$ cat src/rtl/lfclk_rst_seq_pkg.sv
// Shared definitions for lfclk_rst_seq: sequencer state encoding and divider sizing.
package lfclk_rst_seq_pkg;

    typedef enum logic [1:0] {
        S_RST  = 2'd0,
        S_HOLD = 2'd1,
        S_RUN  = 2'd2
    } seq_state_e;

    function automatic int unsigned acc_width(input int unsigned clk_hz);
        return $clog2(clk_hz) + 1;
    endfunction

endpackage

$ cat src/rtl/sync_debounce.sv
// Two-flop synchronizer followed by a stable-level debouncer; output resets to 0.
module sync_debounce #(
    parameter int unsigned DEB_CYCLES = 16000
) (
    input  logic clk,
    input  logic rst,
    input  logic din,
    output logic dout
);
    localparam int unsigned CW = $clog2(DEB_CYCLES + 1);

    logic [1:0]    sync_q, sync_d;
    logic [CW-1:0] cnt_q, cnt_d;
    logic          deb_q, deb_d;

    // Counter only runs while the synchronized level disagrees with the output.
    always_comb begin
        sync_d = {sync_q[0], din};
        cnt_d  = '0;
        deb_d  = deb_q;
        if (sync_q[1] != deb_q) begin
            if (cnt_q == CW'(DEB_CYCLES - 1)) begin
                deb_d = sync_q[1];
            end else begin
                cnt_d = cnt_q + 1'b1;
            end
        end
    end

    always_ff @(posedge clk) begin
        if (rst) begin
            sync_q <= '0;
            cnt_q  <= '0;
            deb_q  <= 1'b0;
        end else begin
            sync_q <= sync_d;
            cnt_q  <= cnt_d;
            deb_q  <= deb_d;
        end
    end

    assign dout = deb_q;

endmodule

$ cat src/rtl/lfclk_rst_seq.sv
// Fractional LF clock divider plus debounced SoC AON reset / wakeup conditioning.
// Define LFCLK_RST_SEQ_WAKE_DEB_EN to debounce the wakeup pin as well as the button.
module lfclk_rst_seq
    import lfclk_rst_seq_pkg::*;
#(
    parameter int unsigned CLK_HZ     = 16000000,
    parameter int unsigned LF_HZ      = 32768,
    parameter int unsigned DEB_CYCLES = 16000,
    parameter int unsigned HOLD_LF    = 8
) (
    input  logic       clk_16M,
    input  logic       reset_periph,
    input  logic       btn_rst_n,
    input  logic       wakeup_raw,
    output logic       lfclk,
    output logic       lf_tick,
    output logic       soc_erst_n,
    output logic       dwakeup_n,
    output logic [1:0] seq_state
);
    localparam int unsigned   AW   = acc_width(CLK_HZ);
    localparam logic [AW-1:0] STEP = AW'(2 * LF_HZ);
    localparam logic [AW-1:0] MOD  = AW'(CLK_HZ);
    localparam int unsigned   HW   = (HOLD_LF > 1) ? $clog2(HOLD_LF) : 1;

    logic btn_deb;
    logic wake_cond;

    sync_debounce #(.DEB_CYCLES(DEB_CYCLES)) u_btn_deb (
        .clk  (clk_16M),
        .rst  (reset_periph),
        .din  (btn_rst_n),
        .dout (btn_deb)
    );

`ifdef LFCLK_RST_SEQ_WAKE_DEB_EN
    sync_debounce #(.DEB_CYCLES(DEB_CYCLES)) u_wake_deb (
        .clk  (clk_16M),
        .rst  (reset_periph),
        .din  (wakeup_raw),
        .dout (wake_cond)
    );
`else
    logic [1:0] wake_sync_q, wake_sync_d;

    always_comb begin
        wake_sync_d = {wake_sync_q[0], wakeup_raw};
    end

    always_ff @(posedge clk_16M) begin
        if (reset_periph) begin
            wake_sync_q <= '0;
        end else begin
            wake_sync_q <= wake_sync_d;
        end
    end

    assign wake_cond = wake_sync_q[1];
`endif

    logic [AW-1:0] acc_q, acc_d, acc_sum;
    logic          lfclk_q, lfclk_d;
    logic          lf_tick_q, lf_tick_d;
    logic          dwakeup_n_q, dwakeup_n_d;

    always_comb begin
        acc_sum   = acc_q + STEP;
        acc_d     = acc_sum;
        lfclk_d   = lfclk_q;
        lf_tick_d = 1'b0;
        if (acc_sum >= MOD) begin
            acc_d     = acc_sum - MOD;
            lfclk_d   = ~lfclk_q;
            lf_tick_d = ~lfclk_q;
        end
        dwakeup_n_d = ~wake_cond;
    end

    always_ff @(posedge clk_16M) begin
        if (reset_periph) begin
            acc_q       <= '0;
            lfclk_q     <= 1'b0;
            lf_tick_q   <= 1'b0;
            dwakeup_n_q <= 1'b1;
        end else begin
            acc_q       <= acc_d;
            lfclk_q     <= lfclk_d;
            lf_tick_q   <= lf_tick_d;
            dwakeup_n_q <= dwakeup_n_d;
        end
    end

    seq_state_e    state_q, state_d;
    logic [HW-1:0] hold_q, hold_d;
    logic          erst_n_q, erst_n_d;

    // erst_n is registered from the next state so it is high exactly while in S_RUN.
    always_comb begin
        state_d = state_q;
        hold_d  = hold_q;
        if (!btn_deb) begin
            state_d = S_RST;
            hold_d  = '0;
        end else begin
            case (state_q)
                S_RST: begin
                    state_d = S_HOLD;
                    hold_d  = '0;
                end
                S_HOLD: begin
                    if (lf_tick_q) begin
                        if (hold_q == HW'(HOLD_LF - 1)) begin
                            state_d = S_RUN;
                            hold_d  = '0;
                        end else begin
                            hold_d = hold_q + 1'b1;
                        end
                    end
                end
                S_RUN: state_d = S_RUN;
                default: begin
                    state_d = S_RST;
                    hold_d  = '0;
                end
            endcase
        end
        erst_n_d = (state_d == S_RUN);
    end

    always_ff @(posedge clk_16M) begin
        if (reset_periph) begin
            state_q  <= S_RST;
            hold_q   <= '0;
            erst_n_q <= 1'b0;
        end else begin
            state_q  <= state_d;
            hold_q   <= hold_d;
            erst_n_q <= erst_n_d;
        end
    end

    assign lfclk      = lfclk_q;
    assign lf_tick    = lf_tick_q;
    assign soc_erst_n = erst_n_q;
    assign dwakeup_n  = dwakeup_n_q;
    assign seq_state  = state_q;

endmodule

$ cat config.mk
export PLATFORM = ihp-sg13g2
export DESIGN_NAME = lfclk_rst_seq
export DESIGN_NICKNAME = d
export VERILOG_FILES = /design/src/rtl/lfclk_rst_seq_pkg.sv /design/src/rtl/sync_debounce.sv /design/src/rtl/lfclk_rst_seq.sv
export SDC_FILE = /design/constraint.sdc
export NUM_CORES = 1
export LEC_CHECK = 0
export BUFFER_PORTS_ARGS = -buffer_cell sg13g2_buf_4
export CORE_MARGIN = 20
export CORE_UTILIZATION = 59
export DETAILED_ROUTE_END_ITERATION = 8
export PLACE_DENSITY = 0.9
export REMOVE_ABC_BUFFERS = 1
export SLEW_MARGIN = 40
export SYNTH_ARGS = -nofsm -noshare
export SYNTH_HDL_FRONTEND = slang
export SYNTH_SLANG_ARGS = --single-unit
$ cat constraint.sdc
create_clock -name clk_16M -period 1.65 [get_ports clk_16M]
set_input_delay 0.4125 -clock clk_16M [delete_from_list [all_inputs] [get_ports clk_16M]]
set_output_delay 0.4125 -clock clk_16M [all_outputs]
set_load 0.01 [all_outputs]
==> Word level (Yosys, flattened, before mapping) <==
Index checks and enable logic that the tools add are counted.
{ "op_classes": {"addsub": 4, "magnitude_cmp": 1, "n_eq_ne": 7, "muxes": 8, "bitwise_logic": 6, "reduce_logical": 6} }
{ "op_table": {"columns": ["cell", "count"], "rows": [
  ["25-bit by 17-bit adder with 25-bit output, second input constant", 1],
  ["25-bit by 24-bit >= comparator with 1-bit output, second input constant", 1],
  ["25-bit 2-to-1 mux", 1],
  ["25-bit by 24-bit subtractor with 25-bit output, second input constant", 1],
  ["14-bit by 1-bit adder with 14-bit output, second input constant", 1],
  ["14-bit == test, second input constant", 1],
  ["2-bit 2-to-1 mux", 3],
  ["3-bit 2-to-1 mux", 2],
  ["1-bit NOT", 6],
  ["2-bit case mux with 3 select lines", 1],
  ["3-bit case mux with 2 select lines", 1],
  ["2-bit == test, second input constant", 2],
  ["2-bit AND reduction", 2],
  ["2-bit OR reduction", 2],
  ["3-bit by 1-bit adder with 3-bit output, second input constant", 1],
  ["3-bit == test, second input constant", 1],
  ["3-bit OR reduction", 1],
  ["2-bit by 1-bit == test with 1-bit output, second input constant", 1],
  ["2-bit zero test", 1],
  ["2-bit != test, second input constant", 1],
  ["1-bit != test", 1]
]} }
{ "word_totals": {"regBits": 53, "in_bits": 4, "out_inout_bits": 6, "word_cells": 43} }

==> Depth between registers and ports, before layout <==
Gate-level depths: netlist (run 1).
{ "depth": {"depth_word": 6, "mapped_depth": 6, "mapped_depth_nobuf": 5} }

==> Hierarchy <==
From an unflattened synthesis (run 1), not the netlist that was laid out.
{ "hier_totals": {"cells_unflattened": 237, "hier_area_um2": 4044.3} }
{ "by_module_without_submodules": {"columns": ["module", "instances", "cells_per_inst", "area_each_um2", "seq_area_each_um2"], "rows": [
  ["lfclk_rst_seq", 1, 147, 2492.9, 1224.7],
  ["sync_debounce", 1, 90, 1551.3, 832.8]
]} }

==> Least setup slack after synthesis (run 1) <==
Ideal clock, no wire load.
{ "synth_path": {"path_type": "register to register", "start": "reg acc_q[10]", "end": "reg acc_q[19]", "setup_ns": 0.122, "arrival_ns": 1.141, "required_ns": 1.528, "path_slack_ns": 0.387, "path_stages_with_launch": 7, "n_path_buf": 1, "synth_period_minus_slack_ns": 1.263, "cell_sequence": "dfrbpq_1 > or3_1 > buf_4 > a221oi_1 > nor2_1 > a221oi_1 > mux2_1"} }
{ "synth_between": {"elab_chain_len": 3, "word_cells_on_any_way": 4, "cone_classes": "add/sub: 2; order compare: 1; mux: 1"} }
{ "synth_lines": {"columns": ["element", "line_no", "rtl"], "rows": [
  ["from (decl)", "lfclk_rst_seq.sv:61", "logic [AW-1:0] acc_q, acc_d, acc_sum;"],
  ["from (signal assigned)", "lfclk_rst_seq.sv:81", "acc_q <= '0;"],
  ["from (signal assigned)", "lfclk_rst_seq.sv:86", "acc_q <= acc_d;"],
  ["25-bit by 17-bit adder with 25-bit output *", "lfclk_rst_seq.sv:67", "acc_sum = acc_q + STEP;"],
  ["25-bit by 24-bit subtractor with 25-bit output or 25-bit by 24-bit >= comparator with 1-bit output (tied branches)", "lfclk_rst_seq.sv:72, lfclk_rst_seq.sv:71", null],
  ["25-bit 2-to-1 mux *", "lfclk_rst_seq.sv:71", "if (acc_sum >= MOD) begin"]
]} }
Every way passes the cells marked *; elsewhere a longest branch is shown, timed or not.
A chain may end at the register's enable or synchronous reset.

==> Worst setup path after layout (run 1) <==
{ "layout_path": {"start": "reg u_btn_deb.cnt_q[0]", "end": "reg u_btn_deb.cnt_q[1]"} }
{ "layout_between": {"elab_chain_len": 2, "word_cells_on_any_way": 3, "cone_classes": "add/sub: 1; eq/ne: 1; reduce/logical: 1"} }
{ "layout_lines": {"columns": ["element", "line_no", "rtl"], "rows": [
  ["from (decl)", "sync_debounce.sv:13", "logic [CW-1:0] cnt_q, cnt_d;"],
  ["from (signal assigned)", "sync_debounce.sv:37", "cnt_q <= cnt_d;"],
  ["branches (longest 2 deep; another with 14-bit by 1-bit adder with 14-bit output)", null, null]
]} }
Several ways; the timed one is not identified.

==> metrics.txt, run 1 <==
Primary FF master, synth=dfrbpq_1; H-tree depth=3; Die Width=120.0 microns; postcts setup bufs=0; Critical Path Start Type=register; # placed instances=268; commonest cells after routing, fill and taps aside=42 x dfrbpq_1, 42 x tiehi, 31 x nor2_1, 18 x buf_4, 17 x inv_1; first-pass GRT wire length=9345 microns; switching pwr=0.0002698 W; synthesized area=3778 sq um; worst min path class=reg -> reg; CTS clock-pin slew for the worst setup and hold paths=50 ps; Ports=10; Max stage delay on crit path=300 ps; largest cells by area after synthesis=dfrbpq_1 54%, nor2_1 6.0%, xnor2_1 3.8%, xor2_1 3.8%, nor2b_1 3.6%; Yosys warning count=1; Post-CTS Hold Fix Bufs=0; ant diodes=0; Worst-Margin Slew=460.0 ps; Worst Path Required=1760 ps; Worst-Skew Late Latency=230 ps; GRT overflow=0; cell internal pwr=0.001611 W; Hold Slack=264.3 ps; Starting Density=62.71%; final setup fails=0; r2r endpoint=u_btn_deb.cnt_q[1]; Via density=5.618; GPL Wtd Cong=0.4633; HPWL after DPL=4062 microns; Die Y=120.0 microns; DR vias=1590; DRT iter0 DRCs=87; TritonRoute pass-1 iters=4; fin area=4367 sq um; Unique masters post-synth=28; Setup WS post-layout=130.0 ps; critical path, cell by cell=and4_1, nand4_1, nor4_1, or2_1, buf_1, nor2_1; # nets final=283; R2R Path Start=u_btn_deb.cnt_q[0]; clock power share=23.7%; WHS Path Cells=1; FP Rows=20; VDD IR-drop max=4.039 mV; worst-path maximum fanout=6; Worst Hold End=u_btn_deb.sync_q[1]; status=finished, final reports clean; # Taps=0; largest net degree at the start of global routing=9; CTS tree=done; Slew headroom=81.66%; Seq/Total Area, Yosys=54.47%; max-fanout violation count=0; # DRC=0; crit path DAT=1630 ps; Yosys reg bits=42; Final Critical Period=1520 ps; synthesized instance count=217; CP endpoint kind=register; vias in the first global route=1608; Final period util=92.12%; worst slack, placed=186.1 ps; Syn Area/Cell=17.41 sq um; Final Hold Viols=0; post-placement cell area=4204 sq um; Sw Share=14.34%; total CTS buffers=9; Layout area overhead=15.61%; post-CTS sizing=0; worst clock skew=5.570 ps; Logic pwr share=2.5%; post-synth top area cell=dfrbpq_1; worst hold start=u_btn_deb.sync_q[0]; CP max-delay cell=nor4_1; TritonCTS Sinks=42; IO Port Bufs=9; Synth top area share=54.47%; critical path type=reg -> reg; Non-Filler Instances=283; max-capacitance violation count=0; Static Leak=125.3 nW; mean routed wirelength per cell=19.29 microns; Root Buffer=buf_4; R2R depth=6; setup TNS=0 ps; Max Clk Rate=657.9 MHz; initial antenna violation count=0; Global Route Usage Sum=5.923%; CTS Buffer Depth=2; Post-Route WL=5460 microns; reg2reg setup slack=130 ps; power density over the cells=430.7 nW/um^2; share of cells above drive strength 1=6.360%; die area=14400 sq um; core footprint=6024 sq um; Reg power frac=73.8%; RSZ-0062 raised after global routing=no; Slew Viols, Final=0; antenna-violating nets left=0
==> cell families (layout without fill, tap and decap cells) <==
family,after synthesis,count (layout),share of synthesized area [%]
and+or+nand+nor,107,107,25.70
DFF,42,42,54.47
AOI/OAI and AO/OA,26,26,7.059
xor gates and xnor gates,20,20,7.685
buffers and inverters,17,42,2.978
muxes,4,4,1.921
other,1,42,0.1921
==> metal layers <==
metal	part of all wire [%]	GRT usage, %	routed length, microns
Metal3	39	7.915	2131
Metal5	0	0	0
Metal2	59	16.98	3198
Metal4	2.4	0	129
==> Yosys cell counts, types with 5 or more instances <==
cell / n
and4_1: 5
nor4_1: 8
a21oi_1: 9
nor2_1: 31
xnor2_1: 10
dfrbpq_1: 42
and2_1: 7
nand2_1: 10
nor2b_1: 15
xor2_1: 10
o21ai_1: 9
nand3_1: 11
inv_1: 11
==> how the worst max path moves through the flow <==
stage | startpoint | end | slack, ps | cells past startpoint
detailed placement | u_btn_deb.cnt_q[0] | u_btn_deb.cnt_q[1] | 190 | 6
global placement | u_btn_deb.cnt_q[0] | u_btn_deb.cnt_q[1] | 290 | 6
floorplan | acc_q[10] | acc_q[19] | 400 | 5
global route | u_btn_deb.cnt_q[0] | u_btn_deb.cnt_q[7] | 70 | 6
CTS | u_btn_deb.cnt_q[0] | u_btn_deb.cnt_q[1] | 160 | 6
finish | u_btn_deb.cnt_q[0] | u_btn_deb.cnt_q[1] | 130 | 6
==> registers in the layout, indices dropped and copies added, names as in the netlist <==
register and count:
hold_q 3, seq_state 2, acc_q 15, u_btn_deb.dout 1, u_btn_deb.cnt_q 14, dwakeup_n 1
lf_tick 1, wake_sync_q 2, u_btn_deb.sync_q 2, lfclk 1
==> power by group through the flow <==
stage	clock, W	sequential, W	combinational (W)
detailed placement	0	0.00141	0.0000453
finish	0.000446	0.00139	0.0000472
global route	0.000504	0.00139	0.0000539
global placement	0	0.00140	0.0000444
CTS	0.000454	0.00139	0.0000457
floorplan	0	0.00140	0.0000293
==> layout make-up <==
| cell class | count | area (sq um) |
|---|---|---|
| timing repair buffer | 16 | 181.4 |
| inverter | 11 | 59.88 |
| clock buffer | 9 | 130.6 |
| sequential | 42 | 2058 |
| clock inverter | 6 | 32.66 |
| multi-input combinational | 157 | 1600 |
| tie | 42 | 304.8 |
| fill | 264 | 1657 |
==> worst max-delay path: cells and delay by family, from the launching register on <==
kind | cells | cell delay, ps
DFF | 1 | 240
buffers and inverters | 1 | 170
and+or+nand+nor | 5 | 1000
==> metrics by stage <==
stage               total power, W  util, %
floorplan                 0.001433        -
global placement          0.001449    69.79
detailed placement        0.001451    69.79
CTS                       0.001887    72.50
global route              0.001944    72.50
finish                    0.001881    72.50
Power figures use the tool's default switching activity.
==> run 2: changes to the inputs <==
--- a/config.mk
+++ b/config.mk
@@ -6,11 +6,11 @@
 export NUM_CORES = 1
 export LEC_CHECK = 0
 export BUFFER_PORTS_ARGS = -buffer_cell sg13g2_buf_4
-export CORE_MARGIN = 20
 export CORE_UTILIZATION = 59
 export DETAILED_ROUTE_END_ITERATION = 8
 export PLACE_DENSITY = 0.9
 export REMOVE_ABC_BUFFERS = 1
+export SETUP_SLACK_MARGIN = 0.3
 export SLEW_MARGIN = 40
 export SYNTH_ARGS = -nofsm -noshare
 export SYNTH_HDL_FRONTEND = slang
==> run 2 against run 1 <==
Global-route usage down 0.35 points. Sequential power is essentially flat. Hold slack worse by 16 ps. Clock power down 3%.
==> metrics.txt, run 2 (synthesis results as in run 1) <==
status=finished, final reports clean; critical path type=reg -> reg; CTS clock-pin slew for the worst setup and hold paths=40 ps; IO Port Bufs=9; GPL Wtd Cong=0.4475; fillers=261; Worst-Skew Late Latency=220 ps; Critical Path Start Type=register; first-pass GRT wire length=8100 microns; die area=13230 sq um; max-fanout violation count=0; CP max-delay cell=dfrbpq_1; Via density=5.408; critical path, cell by cell=and4_1, nand4_1, nor4_2, or2_1, buf_2, nor2_1; Metal2 GRT Util=14.47%; biggest registers after layout=acc_q (15), u_btn_deb.cnt_q (14), hold_q (3); # nets final=289; # Taps=0; H-tree depth=3; mean routed wirelength per cell=17.52 microns; total CTS buffers=9; worst-path maximum fanout=8; initial antenna violation count=0; TritonRoute pass-1 iters=4; DRT iter0 DRCs=78; worst min path class=reg -> reg; FP Rows=20; kind of cell adding the most delay to the critical path=simple AND/OR/NAND/NOR gates; area occupied by multi-input gates=1629 sq um; share of cells above drive strength 1=8.304%; switching pwr=0.0002568 W; antenna-violating nets left=0; GR Util Metal4=0%; commonest cells after routing, fill and taps aside=42 x dfrbpq_1, 42 x tiehi, 31 x nor2_1, 18 x buf_4, 17 x inv_1; Crit path buffers/inverters=1; cell internal pwr=0.001613 W; Slew headroom=89.71%; Final period util=75.40%; TritonCTS Sinks=42; Max stage delay on crit path=230 ps; final setup fails=0; Reg power frac=74.2%; grt Metal3 use=8.521%; vias in the first global route=1521; clock power share=23.2%; power density over the cells=420.6 nW/um^2; Post-CTS Hold Fix Bufs=0; worst clock skew=5.123 ps; Pwr Total=0.001870 W; largest register by flop count=acc_q; setup TNS=0 ps; Die Width=115.0 microns; Most Crowded Layer GR=Metal2; DR vias=1563; Slew Viols, Final=0; Largest register FFs=15; Final Hold Viols=0; Sw Share=13.74%; Reg area=2058 sq um; Post-Route WL=5063 microns; Die Y=115.0 microns; Root Buffer=buf_4; Global Route Usage Sum=5.572%; GRT overflow=0; core footprint=6024 sq um; Hold Slack=248.1 ps; crit path DAT=1350 ps; max-capacitance violation count=0; Ports=10; Logic pwr share=2.6%; CTS Buffer Depth=2; CTS tree=done; HPWL after DPL=3518 microns; ant diodes=0; Worst Path Required=1760 ps; VDD IR-drop max=3.146 mV; Static Leak=120.2 nW; Max Clk Rate=803.8 MHz; RSZ-0062 raised after global routing=no; Starting Density=62.71%; Layout area overhead=17.68%; Final Critical Period=1244 ps; Worst-Margin Slew=258.0 ps; CP endpoint kind=register; # DRC=0; largest net degree at the start of global routing=9
## run 2: final cells by class
class,count,area share [%]
clock buffer,9,2.939
multi-input combinational,157,36.65
sequential,42,46.29
timing repair buffer,22,5.184
inverter,11,1.347
tie,42,6.857
clock inverter,6,0.7347
## run 2: path summary, 6_finish.rpt
| path | start | endpoint | slack, ps | cells past startpoint |
|---|---|---|---|---|
| setup / recovery | u_btn_deb.cnt_q[0] | u_btn_deb.cnt_q[9] | 410 | 6 |
| hold / removal | wake_sync_q[1] | dwakeup_n | 250 | 1 |
| setup reg to reg | u_btn_deb.cnt_q[0] | u_btn_deb.cnt_q[9] | 410 | 6 |
| hold reg to reg | wake_sync_q[1] | dwakeup_n | 250 | 1 |
## run 2: stage by stage
stage	std cells	util (%)	worst slack, ps	instance area, sq um
floorplan	252	-	404.9	4023
global placement	266	69.55	299.0	4189
detailed placement	266	69.55	216.6	4189
CTS	281	72.47	316.1	4365
global route	289	73.80	302.5	4445
finish	289	73.80	406.0	4445
## run 2: layer usage
layer | routed length [microns] | share of wire [%] | vias up
Metal4 | 200 | 4.0 | 0
Metal1 | - | - | 876
Metal5 | 0 | 0 | -
Metal2 | 2802 | 55 | 647
Metal3 | 2060 | 41 | 40
## run 2: what timing repair did
action / in CTS / in global routing
endpoints found under the setup margin: 8 / 15
pin swaps: 0 / 6
setup buffers: 0 / 8
gates cloned: 0 / 0
gates resized for setup: 2 / 2
## run 2: power by group through the flow
stage | registers (W) | clock network [W] | logic, W
floorplan | 0.00140 | 0 | 0.0000293
global placement | 0.00140 | 0 | 0.0000431
detailed placement | 0.00141 | 0 | 0.0000436
CTS | 0.00139 | 0.000448 | 0.0000439
global route | 0.00139 | 0.000477 | 0.0000546
finish | 0.00139 | 0.000434 | 0.0000480
==> run 3: changes to the inputs <==
--- a/config.mk
+++ b/config.mk
@@ -6,9 +6,9 @@
 export NUM_CORES = 1
 export LEC_CHECK = 0
 export BUFFER_PORTS_ARGS = -buffer_cell sg13g2_buf_4
-export CORE_UTILIZATION = 59
+export CORE_UTILIZATION = 54
 export DETAILED_ROUTE_END_ITERATION = 8
-export PLACE_DENSITY = 0.9
+export PLACE_DENSITY = 0.87
 export REMOVE_ABC_BUFFERS = 1
 export SETUP_SLACK_MARGIN = 0.3
 export SLEW_MARGIN = 40
==> constraint.sdc (replaced) <==
create_clock -name clk_16M -period 1.1 [get_ports clk_16M]
set_input_delay 0.275 -clock clk_16M [delete_from_list [all_inputs] [get_ports clk_16M]]
set_output_delay 0.275 -clock clk_16M [all_outputs]
set_load 0.01 [all_outputs]
==> run 3 against run 2 <==
The run now ends with negative setup slack unresolved. Design area increased by 18%. Clock power is 53% higher. Clock-buffer cell count is the same. Setup slack worse by 540 ps. Cell count rose by 25%. Clock skew grew 5.9 ps. Register-to-register slack lost 540 ps. Combinational power up 99%. Flip-flop and latch count stayed put. Critical path depth up 1. Global-route usage is 1.3 points higher. First-iteration DRC count grew 110%. Critical path type unchanged. Largest cell class unchanged. Highest routed layer unchanged.
==> metrics.txt, run 3 (synthesis results as in run 1) <==
# placed instances=304; Logic pwr share=3.4%; Sw Share=14.41%; RSZ-0062 raised after global routing=yes; R2R depth=7; CP endpoint kind=register; Via density=5.503; # DRC=0; clock power share=23.4%; mean routed wirelength per cell=19.52 microns; switching pwr=0.0004094 W; Critical Path Start Type=register; max-capacitance violation count=0; critical path, cell by cell=or3_1, buf_1, buf_2, a21o_1, nor4_2, nor2b_2, mux2_1; Non-Filler Instances=360; Global Route Usage Sum=6.832%; IO Port Bufs=9; power density over the cells=542.2 nW/um^2; Static Leak=120.9 nW; DRT iter0 DRCs=160; Ports=10; Root Buffer=buf_4; TritonCTS Sinks=42; die area=14080 sq um; ant diodes=0; Final Hold Viols=0; commonest cells after routing, fill and taps aside=70 x buf_1, 42 x tiehi, 31 x dfrbpq_1, 18 x nor2_1, 17 x inv_1; GPL Wtd Cong=0.4481; biggest registers after layout=acc_q (15), u_btn_deb.cnt_q (14), hold_q (3); Post-Route WL=7026 microns; vias in the first global route=1816; worst clock skew=10.99 ps; # Taps=0; fillers=245; # nets final=360; Worst-Skew Late Latency=230 ps; kind of cell adding the most delay to the critical path=simple AND/OR/NAND/NOR gates; Die Width=118.6 microns; DR vias=1981; worst min path class=in -> reg; FP Rows=21; worst-path maximum fanout=4; Max Clk Rate=813.4 MHz; setup TNS=-1656 ps; CTS tree=done; CP max-delay cell=or3_1; antenna-violating nets left=0; cell internal pwr=0.002432 W; GRT overflow=0; Slew Viols, Final=0; final setup fails=26; CTS Buffer Depth=2; CP Depth=7; largest net degree at the start of global routing=9; Starting Density=57.31%; first-pass GRT wire length=10730 microns; status=finished with violations; Die Y=118.6 microns; area occupied by multi-input gates=1787 sq um; worst slack, placed=-68.09 ps; VDD IR-drop max=3.390 mV; initial antenna violation count=0; crit path DAT=1340 ps; Final period util=111.8%; Slew headroom=91.57%; Largest register FFs=15; core footprint=6592 sq um; CTS clock-pin slew for the worst setup and hold paths=40 ps; commonest non-fill, non-tap cell in the layout=buf_1; Reg power frac=73.3%; final core utilization=79.52%; Worst-Margin Slew=211.3 ps; total CTS buffers=9; critical path type=reg -> reg; TritonRoute pass-1 iters=4; largest register by flop count=acc_q; HPWL after DPL=4200 microns; Layout area overhead=38.76%; WHS Path Cells=2; Crit path buffers/inverters=2; H-tree depth=3; share of cells above drive strength 1=21.11%; violated checks=negative setup slack; Max stage delay on crit path=210 ps; Final Critical Period=1229 ps; Worst Path Required=1210 ps; Setup WS post-layout=-129.4 ps; Reg area=2077 sq um; max-fanout violation count=0
[run 3: cell types whose count changed in the layout (fill, tap and decap cells not counted), moves of 8 or more]
cell	previous run	this run
buf_1	10	70
buf_2	3	12
buf_8	0	8
dfrbpq_1	42	31
dfrbpq_2	0	11
nor2_1	31	18
nor2_2	0	13
[run 3: path summary, 6_finish.rpt]
check	start	to	slack, ps
worst max register to register	acc_q[10]	acc_q[17]	-130
worst min register to register	wake_sync_q[0]	wake_sync_q[1]	260
worst max-delay path	acc_q[10]	acc_q[17]	-130
worst min-delay path	btn_rst_n	u_btn_deb.sync_q[0]	200
[run 3: power groups by stage]
stage | logic, W | registers, W | clock network (W)
after floorplan | 0.0000439 | 0.00211 | 0
after global placement | 0.0000742 | 0.00211 | 0
after detailed placement | 0.0000763 | 0.00211 | 0
after CTS | 0.0000841 | 0.00208 | 0.000683
after global routing | 0.000106 | 0.00208 | 0.000759
final | 0.0000954 | 0.00208 | 0.000664
[run 3: metal layers]
layer	routed length (microns)	GRT usage [%]	vias to the layer above
Metal1	-	-	1017
Metal2	4074	20.16	876
Metal3	2464	8.673	88
Metal4	486	0	0
Metal5	0	0	-
[run 3: worst register-to-register path, stage by stage, from the launching register on]
cell and delay (ps):
dfrbpq_1 180, or3_1 210, buf_1 100, buf_2 70, a21o_1 170, nor4_2 170
nor2b_2 70, mux2_1 140
[run 3: timing repair]
item,4_1_cts,5_1_grt
endpoints found under the setup margin,39,41
pin swaps,31,26
setup buffers,17,24
hold buffers,0,0
resized for setup,39,24
hold endpoints to repair,0,0
[run 3: through the flow]
step	cell area [sq um]	hold slack, ps	power [W]
after floorplan	4023	231.4	0.002150
after global placement	4471	236.9	0.002180
after detailed placement	4471	237.6	0.002182
after CTS	4953	187.0	0.002848
after global routing	5242	169.0	0.002945
final	5242	197.8	0.002842
[run 3: area by class of cell]
cell class              instances  area share [%]
tie cells                      42           5.815
repair buffers                 93           16.20
multi-input cells             157           34.09
clock buffers                   9           2.492
flip-flops and latches         42           39.63
inverters                      11           1.142
clock inverters                 6          0.6231
